--- config.mk ---
export PLATFORM = asap7
export DESIGN_NAME = psum_ofifo_flat
export DESIGN_NICKNAME = d
export VERILOG_FILES = /design/src/rtl/psum_ofifo_if.sv /design/src/rtl/psum_ofifo.sv /design/src/flat_wrapper.sv
export SDC_FILE = /design/constraint.sdc
export NUM_CORES = 2
export LEC_CHECK = 0
export BUFFER_PORTS_ARGS = -buffer_cell BUFx4_ASAP7_75t_R
export CORE_AREA = 2.5 2.5 48.3 48.5
export CORNER = TC
export CTS_BUF_LIST = BUFx4_ASAP7_75t_R BUFx8_ASAP7_75t_R
export DETAILED_ROUTE_END_ITERATION = 10
export DIE_AREA = 0 0 50.8 51
export GPL_TIMING_DRIVEN = 0
export PLACE_DENSITY = 0.8
export RECOVER_POWER = 25
export SLEW_MARGIN = 20
export SYNTH_ARGS = -nofsm -noshare
export SYNTH_HDL_FRONTEND = slang
export SYNTH_SLANG_ARGS = --single-unit
--- constraint.sdc ---
# times in ps, capacitances in fF
create_clock -name clk -period 440 [get_ports clk]
set_input_delay 44 -clock clk [delete_from_list [all_inputs] [get_ports clk]]
set_output_delay 44 -clock clk [all_outputs]
set_load 1 [all_outputs]
--- src/rtl/psum_ofifo_if.sv ---
// rtl/psum_ofifo_if.sv - psum row bus between MAC array, output FIFO and row consumer
interface psum_ofifo_if #(
    parameter int col     = 8,
    parameter int bw      = 4,
    parameter int bw_psum = 2*bw+4
);
  logic [col*bw_psum-1:0] in;
  logic [col-1:0]         wr;
  logic                   rd;
  logic [col*bw_psum-1:0] out;
  logic                   o_valid;
  logic                   o_full;
  logic                   o_ready;
  logic                   overflow;
  logic                   out_vld;

  modport master (
    output in, wr, rd,
    input  out, o_valid, o_full, o_ready, overflow, out_vld
  );

  modport slave (
    input  in, wr, rd,
    output out, o_valid, o_full, o_ready, overflow, out_vld
  );
endinterface

--- src/rtl/psum_ofifo.sv ---
// rtl/psum_ofifo.sv - per-lane psum FIFOs that fill skewed and pop as whole rows
module psum_ofifo #(
    parameter int col     = 8,
    parameter int bw      = 4,
    parameter int bw_psum = 2*bw+4,
    parameter int depth   = 16
) (
    input logic        clk,
    input logic        reset,
    psum_ofifo_if.slave bus
);
  localparam int aw = $clog2(depth);
  localparam logic [aw:0] full_cnt = (aw+1)'(depth);

  logic [bw_psum-1:0] mem [col][depth];
  logic [aw-1:0]      wptr [col];
  logic [aw-1:0]      rptr [col];
  logic [aw:0]        cnt  [col];

  logic [col*bw_psum-1:0] out_q;
  logic                   out_vld_q;
  logic                   overflow_q;
  logic [col-1:0]         lane_nonempty;
  logic [col-1:0]         lane_full;
  logic [col-1:0]         wr_ok;
  logic                   pop;

  always_comb begin
    lane_nonempty = '0;
    lane_full     = '0;
    for (int i = 0; i < col; i++) begin
      lane_nonempty[i] = (cnt[i] != '0);
      lane_full[i]     = (cnt[i] == full_cnt);
    end
  end

  // A full lane still takes a write when the row pop frees its head slot.
  assign pop   = bus.rd & (&lane_nonempty);
  assign wr_ok = bus.wr & (~lane_full | {col{pop}});

  assign bus.o_valid  = &lane_nonempty;
  assign bus.o_full   = |lane_full;
  assign bus.o_ready  = ~(|lane_full);
  assign bus.out      = out_q;
  assign bus.out_vld  = out_vld_q;
  assign bus.overflow = overflow_q;

  always_ff @(posedge clk) begin
    for (int i = 0; i < col; i++) begin
      if (wr_ok[i]) mem[i][wptr[i]] <= bus.in[i*bw_psum +: bw_psum];
    end
  end

  always_ff @(posedge clk or negedge reset) begin
    if (!reset) begin
      for (int i = 0; i < col; i++) begin
        wptr[i] <= '0;
        rptr[i] <= '0;
        cnt[i]  <= '0;
      end
      out_q      <= '0;
      out_vld_q  <= 1'b0;
      overflow_q <= 1'b0;
    end else begin
      out_vld_q <= pop;
      if (|(bus.wr & ~wr_ok)) overflow_q <= 1'b1;
      for (int i = 0; i < col; i++) begin
        if (wr_ok[i]) wptr[i] <= wptr[i] + aw'(1);
        if (pop) begin
          rptr[i] <= rptr[i] + aw'(1);
          out_q[i*bw_psum +: bw_psum] <= mem[i][rptr[i]];
        end
        if (wr_ok[i] && !pop)      cnt[i] <= cnt[i] + (aw+1)'(1);
        else if (pop && !wr_ok[i]) cnt[i] <= cnt[i] - (aw+1)'(1);
      end
    end
  end
endmodule

--- src/flat_wrapper.sv ---
// flat-port wrapper written by rule: the top's interface ports become plain ports
module psum_ofifo_flat 
#(
    parameter int col     = 8,
    parameter int bw      = 4,
    parameter int bw_psum = 2*bw+4,
    parameter int depth   = 16
)
  (clk, reset, bus_in, bus_wr, bus_rd, bus_out, bus_o_valid, bus_o_full, bus_o_ready, bus_overflow, bus_out_vld);
  psum_ofifo_if #(.col(col), .bw(bw), .bw_psum(bw_psum)) bus_i ();
  input logic clk;
  input logic reset;
  input wire logic [$bits(bus_i.in)-1:0] bus_in;
  input wire logic [$bits(bus_i.wr)-1:0] bus_wr;
  input wire logic [$bits(bus_i.rd)-1:0] bus_rd;
  output wire logic [$bits(bus_i.out)-1:0] bus_out;
  output wire logic [$bits(bus_i.o_valid)-1:0] bus_o_valid;
  output wire logic [$bits(bus_i.o_full)-1:0] bus_o_full;
  output wire logic [$bits(bus_i.o_ready)-1:0] bus_o_ready;
  output wire logic [$bits(bus_i.overflow)-1:0] bus_overflow;
  output wire logic [$bits(bus_i.out_vld)-1:0] bus_out_vld;
  assign bus_i.in = bus_in;
  assign bus_i.wr = bus_wr;
  assign bus_i.rd = bus_rd;
  assign bus_out = bus_i.out;
  assign bus_o_valid = bus_i.o_valid;
  assign bus_o_full = bus_i.o_full;
  assign bus_o_ready = bus_i.o_ready;
  assign bus_overflow = bus_i.overflow;
  assign bus_out_vld = bus_i.out_vld;
  psum_ofifo #(.col(col), .bw(bw), .bw_psum(bw_psum), .depth(depth)) u_core (.clk(clk), .reset(reset), .bus(bus_i));
endmodule
### Word level (Yosys, flattened, before mapping)

Memory sizes are Yosys's and may differ from the RTL's.
Cells that the tools add are included.

| word-level totals | value |
|---|---|
| bits in registers | 202 |
| bits in writable memories | 1,536 |
| input bits | 107 |
| output and inout port bits | 101 |
| logic and storage cells | 239 |
| memories | 1 |

| operators by class | value |
|---|---|
| $add $sub $neg | 32 |
| $lt $le $gt $ge | 24 |
| eq/ne operators | 8 |
| multiplexer cells | 72 |
| bitwise operators | 23 |
| reduce and logical (&&, ||, !) cells | 52 |

Memory list:

| memory | words | bits a word | read ports | clocked after Yosys merged registers in | wr ports | RTL line | RTL |
|---|---|---|---|---|---|---|---|
| u_core.mem | 8 | 192 | 8 | 0 | 8 | psum_ofifo.sv:15 | `logic [bw_psum-1:0] mem [col][depth];` |

Operator list:

| kind | number |
|---|---|
| 192-bit 2-to-1 mux | 8 |
| 12-bit binary-select mux with 4-bit select | 8 |
| 12-bit demux with 4-bit select | 8 |
| 12-bit 2-to-1 mux | 24 |
| 5-bit greater-or-equal comparator (second input constant) | 16 |
| 5-bit 2-to-1 mux | 16 |
| 4-bit inverter with 5-bit output | 16 |
| 4-bit by 1-bit adder with 4-bit output (second input constant) | 16 |
| 5-bit by 1-bit adder with 5-bit output (second input constant) | 8 |
| 5-bit == test (second input constant) | 8 |
| 5-bit by 1-bit < comparator with 1-bit output (second input constant) | 8 |
| 5-bit nonzero test | 8 |
| 5-bit by 1-bit subtractor with 5-bit output (second input constant) | 8 |
| 1-bit logical AND | 24 |
| 8-bit AND | 2 |
| 8-bit inverter | 2 |
| 2-bit nonzero test | 8 |
| 8-bit OR reduction | 2 |
| 1-bit logical NOT | 9 |
| 1-bit 2-to-1 mux | 8 |
| 8-bit OR | 1 |
| 8-bit AND reduction | 1 |
| 1-bit AND | 1 |
| 1-bit inverter | 1 |

### Logic depth before layout (Yosys ltp)

| depth | value |
|---|---|
| depth in word-level cells | 9 |
| mapped depth | 14 |
| depth with buffers taken out | 11 |

### Least setup slack after synthesis

OpenSTA, ideal clock, no wires.

| timing | value |
|---|---|
| path type | register to register |
| start | register u_core.cnt[12] in the netlist's numbering |
| end | register u_core.cnt[23] in the netlist's numbering |
| library setup time | 8.6 ps |
| arrival | 449.4 ps |
| data required time | 431.4 ps |
| slack | -18.0 ps |
| stages on the path, launching flop included | 14 |
| path buffers | 2 |
| period minus slack after synthesis | 458.0 ps |
| cell sequence | DFFASRHQNx1 > AND5x1 > OR4x1 > BUFx3 > OR3x1 > BUFx3 > AND3x1 > MAJx2 > INVx1 > FAx1 > INVx1 > AND4x1 > AO21x1 > XNOR2x2 |

| between the ends | value |
|---|---|
| word-level cells in the longest chain between the ends | 8 |
| elaborated cells between the ends (all ways) | 11 |
| classes of those cells | mux (1); bitwise (3); reduce/logical (7) |

Ends and longest elaborated chain:

| item | RTL line | RTL |
|---|---|---|
| from (decl) | psum_ofifo.sv:18 | `logic [aw:0] cnt [col];` |
| from (signal, indexed assignment) | psum_ofifo.sv:73 | `if (wr_ok[i] && !pop) cnt[i] <= cnt[i] + (aw+1)'(1);` |
| from (signal, indexed assignment) | psum_ofifo.sv:74 | `else if (pop && !wr_ok[i]) cnt[i] <= cnt[i] - (aw+1)'(1);` |
| 5-bit nonzero test * | psum_ofifo.sv:32 | `lane_nonempty[i] = (cnt[i] != '0);` |
| 8-bit AND reduction * | psum_ofifo.sv:38 | `assign pop = bus.rd & (&lane_nonempty);` |
| 1-bit AND * | psum_ofifo.sv:38 |  |
| 8-bit OR | psum_ofifo.sv:39 | `assign wr_ok = bus.wr & (~lane_full \| {col{pop}});` |
| 8-bit AND | psum_ofifo.sv:39 |  |
| 1-bit logical NOT | psum_ofifo.sv:74 |  |
| 1-bit logical AND | psum_ofifo.sv:74 |  |
| 2-bit nonzero test (no source line) | n/a |  |

Mark *: on every way between the ends. The rest lies on a longest branch, timed or not.
A chain may end at the register's enable or synchronous reset.

==> flow_summary_export.csv <==
group,metric,value,unit
outcome,outcome,"finished, violations left",
outcome,violations,"setup timing",
power_and_ir_drop,power_density,20800,nW/um^2
synthesis,async_flop_share,0.116,
clock_network,clk_latency,122,ps
route,drc_errors,0,
setup_path,critPathBufInv,6,
layout,regArea,524,sq um
clock_network,cts-buffers-inserted,203,
sta,setup_slack,-4.04,ps
placement,io_buffers,207,
floorplanning,floorplan.initialDensity,0.580,
layout,drive_gt1_frac,0.418,
layout,multi_input_area,575,sq um
sta,rsz0062_at_grt,"yes",
route,dr.pass1.iters,4,
route,drtIter0Drc,2155,
layout,mostFrequentLayoutCells,"NAND2x1, OA21x2, DFFHQNx1",
route,dr_wl_m3,15.0,mm
sta,min_period_over_period,1.01,
flow_run,drv_cap,0,
setup_path,cp_top_family,"buffers and inverters",
synthesis,syn_area,1210,sq um
clock_network,cts_buffer_depth,3,
sta,holdWs,14.8,ps
setup_path,critical_path.max_stage_delay,61,ps
setup_path,crit_type,"reg2reg",
floorplanning,fp-row-count,169,
sta,worst_slew_pin_slew,284,ps
floorplanning,die-area,2590,sq um
synthesis,syn_area_per_cell,0.128,sq um
route,num_vias,89200,
power_and_ir_drop,finalPower,27.9,mW
setup_path,crit_path_start_kind,"flip-flop",
layout,syn_to_final_growth,10.9,%
power_and_ir_drop,p_leak,1120,nW
clock_network,h-tree-depth,4,
layout,final_nets,10600,
clock_network,cts_tree,"done",
setup_path,cp.arrival,546,ps
min_path,hold_class,"in2reg",
synthesis,seq_area_frac_synth,0.433,
setup_path,startpoint,"u_core.cnt[10]$_DFFE_PN0P_",
route,wl_m4,4.24,mm
route,wl_m2,10.4,mm
clock_network,clk_pin_slew,16,ps
floorplanning,coreArea,2090,sq um
sta,hold_viol_final,0,
route,routed_wl,30.6,mm
placement,place_area,1250,sq um
sta,setup_viol,24,
sta,skew,10.3,ps
power_and_ir_drop,peakVddDrop,6.69,mV
synthesis,synthFlopType,"DFFHQNx1",
setup_path,worstSetupEndpoint,"u_core.mem[1][574]$_DFFE_PP_",
setup_path,timing.reg2reg.setup_slack,-4,ps
floorplanning,die-width,50.8,um
layout,n_antenna_cell,0,
clock_network,cts.sinks,1738,
setup_path,regToRegStartpoint,"u_core.cnt[10]$_DFFE_PN0P_",
setup_path,reg2reg_depth,12,
synthesis,yosys_register_bits,1738,
floorplanning,die_h,51,um
global_route,grt_pass1_wl,44.9,mm
sta,maxSlewHeadroom,0.112,
global_route,grt-ovfl-total,0,
global_route,grt_max_degree,58,
synthesis,synth_warnings,1,
sta,period_needed,444,ps
sta,max_freq,2.25,GHz
setup_path,r2r_end,"u_core.mem[1][574]$_DFFE_PP_",
placement,dpl.hpwl,21.2,mm
setup_path,crit_required,542,ps
route,post_drt_wl_per_cell,2.76,um
setup_path,crit_fanout,10,
layout,mostFrequentLayoutCell,"NAND2x1",
clock_network,cts_root_buf,"BUFx8",
setup_path,worst-path-stages,12,
global_route,grt_pass1_vias,79200,
setup_path,worstPathCellList,"BUFx2 > AND5x1 > OR4x1 > BUFx4 > BUFx4f > OA31x2 > BUFx6f > OR4x1 > BUFx6f > BUFx4f > NAND2x1 > OA21x2",
placement,gp_congestion,0.620,
sta,slew_violations,0,
setup_path,cp_slowest_cell,"DFFASRHQNx1",
route,viasPerCell,8.07,
synthesis,synth.distinct_cells,35,
global_route,grtUsageTotal,0.136,
layout,nFillCells,10300,
synthesis,synthCells,9435,
route,drtAntennaViolNets,0,
layout,stdcell_area,1340,sq um
setup_path,end_kind,"flip-flop",
floorplanning,io_pins,208,
final cells by class:
| class | instances | area share |
|---|---|---|
| clock inverter | 37 | 0.00265 |
| timing repair buffer | 622 | 0.0390 |
| clock buffer | 336 | 0.0396 |
| tap | 423 | 0.00918 |
| inverter | 959 | 0.0313 |
| buffer | 870 | 0.0531 |
| multi-input combinational | 5867 | 0.428 |
| tie | 202 | 0.00658 |
| sequential | 1738 | 0.390 |
cells in the mapped netlist, types with 23 or more instances:
library cell	n	area, sq um
OA21x2	1636	167
AO21x1	23	2.01
OR4x1	65	6.63
OR2x2	30	2.62
OR3x1	510	44.6
NAND2x1	2274	199
INVx1	958	41.9
AND2x2	37	3.24
DFFHQNx1	1536	448
BUFx6f	39	5.69
OAI21x1	92	10.7
BUFx2	677	49.4
XNOR2x2	68	10.9
AND3x1	205	17.9
DFFASRHQNx1	202	76.6
OR5x1	72	8.40
OA211x2	768	89.6
BUFx3	141	12.3
report_power, final:
group	internal (mW)	switching, mW	leakage [nW]
clock	2.32	1.71	74.4
combinational	7.26	5.97	659
sequential	8.91	1.75	385
registers in the layout (all words and copies together), names as in the netlist:
name	cells
u_core.bus.out	96
u_core.bus.out_vld	1
u_core.bus.overflow	1
u_core.cnt	40
u_core.mem	1536
u_core.rptr	32
u_core.wptr	32
worst min path at each step:
| stage | slack (ps) | depth (start not counted) | end | from |
|---|---|---|---|---|
| floorplan | 23 | 0 | u_core.bus.out[0]$_DFFE_PN0P_ | reset |
| global placement | 65 | 2 | u_core.mem[1][435]$_DFFE_PP_ | u_core.mem[1][435]$_DFFE_PP_ |
| detailed placement | 55 | 1 | u_core.bus.out[81]$_DFFE_PN0P_ | reset |
| CTS | 0.3 | 4 | u_core.mem[0][311]$_DFFE_PP_ | bus_in[23] |
| global route | 5 | 4 | u_core.mem[0][311]$_DFFE_PP_ | bus_in[23] |
| finish | 15 | 4 | u_core.bus.overflow$_DFFE_PN0P_ | bus_wr[4] |
worst reg2reg max path, stage delays in order, from the launching register on:
cell and delay [ps]:
DFFASRHQNx1 61, BUFx2 25, AND5x1 22, OR4x1 39
BUFx4 30, BUFx4f 30, OA31x2 43, BUFx6f 30
OR4x1 50, BUFx6f 30, BUFx4f 29, NAND2x1 17
OA21x2 25
kinds of logic (layout without fill, tap and decap cells):
logic type	Yosys count	count (layout)	synth area share
adder cells (fa/ha/maj)	16	16	0.00222
flip-flops	1738	1738	0.433
AO/OA/AOI/OAI	2541	2542	0.225
XOR/XNOR	79	79	0.0105
AND/OR/NAND/NOR	3230	3230	0.236
other	1	202	0.0000361
buffers and inverters	1830	2824	0.0924
metal layers:
metal  global-route usage  part of all wire
M7                      0                 0
M2                  0.313              0.34
M5                 0.0304             0.032
M6                      0           0.00023
M3                  0.282              0.49
M4                 0.0347              0.14
stage by stage:
step / cells / util / TNS (ps) / setup WS, ps
floorplan: 9636 / - / -6.79 / -3.29
CTS: 11000 / 0.643 / -4.77 / -2.84
global route: 11100 / 0.644 / -1665 / -10.7
finish: 11100 / 0.644 / -42.1 / -4.04
global placement: 10300 / 0.601 / -3549 / -53.4
detailed placement: 10300 / 0.601 / -3695 / -54.9
timing repair:
action,CTS,global route
hold buffers,344,0
setup endpoints to repair,141,284
setup buffers,58,9
gates cloned,0,2
pin swaps,11,10
hold endpoints to repair,1611,0
Note: power is estimated with default switching activity, not from simulation.
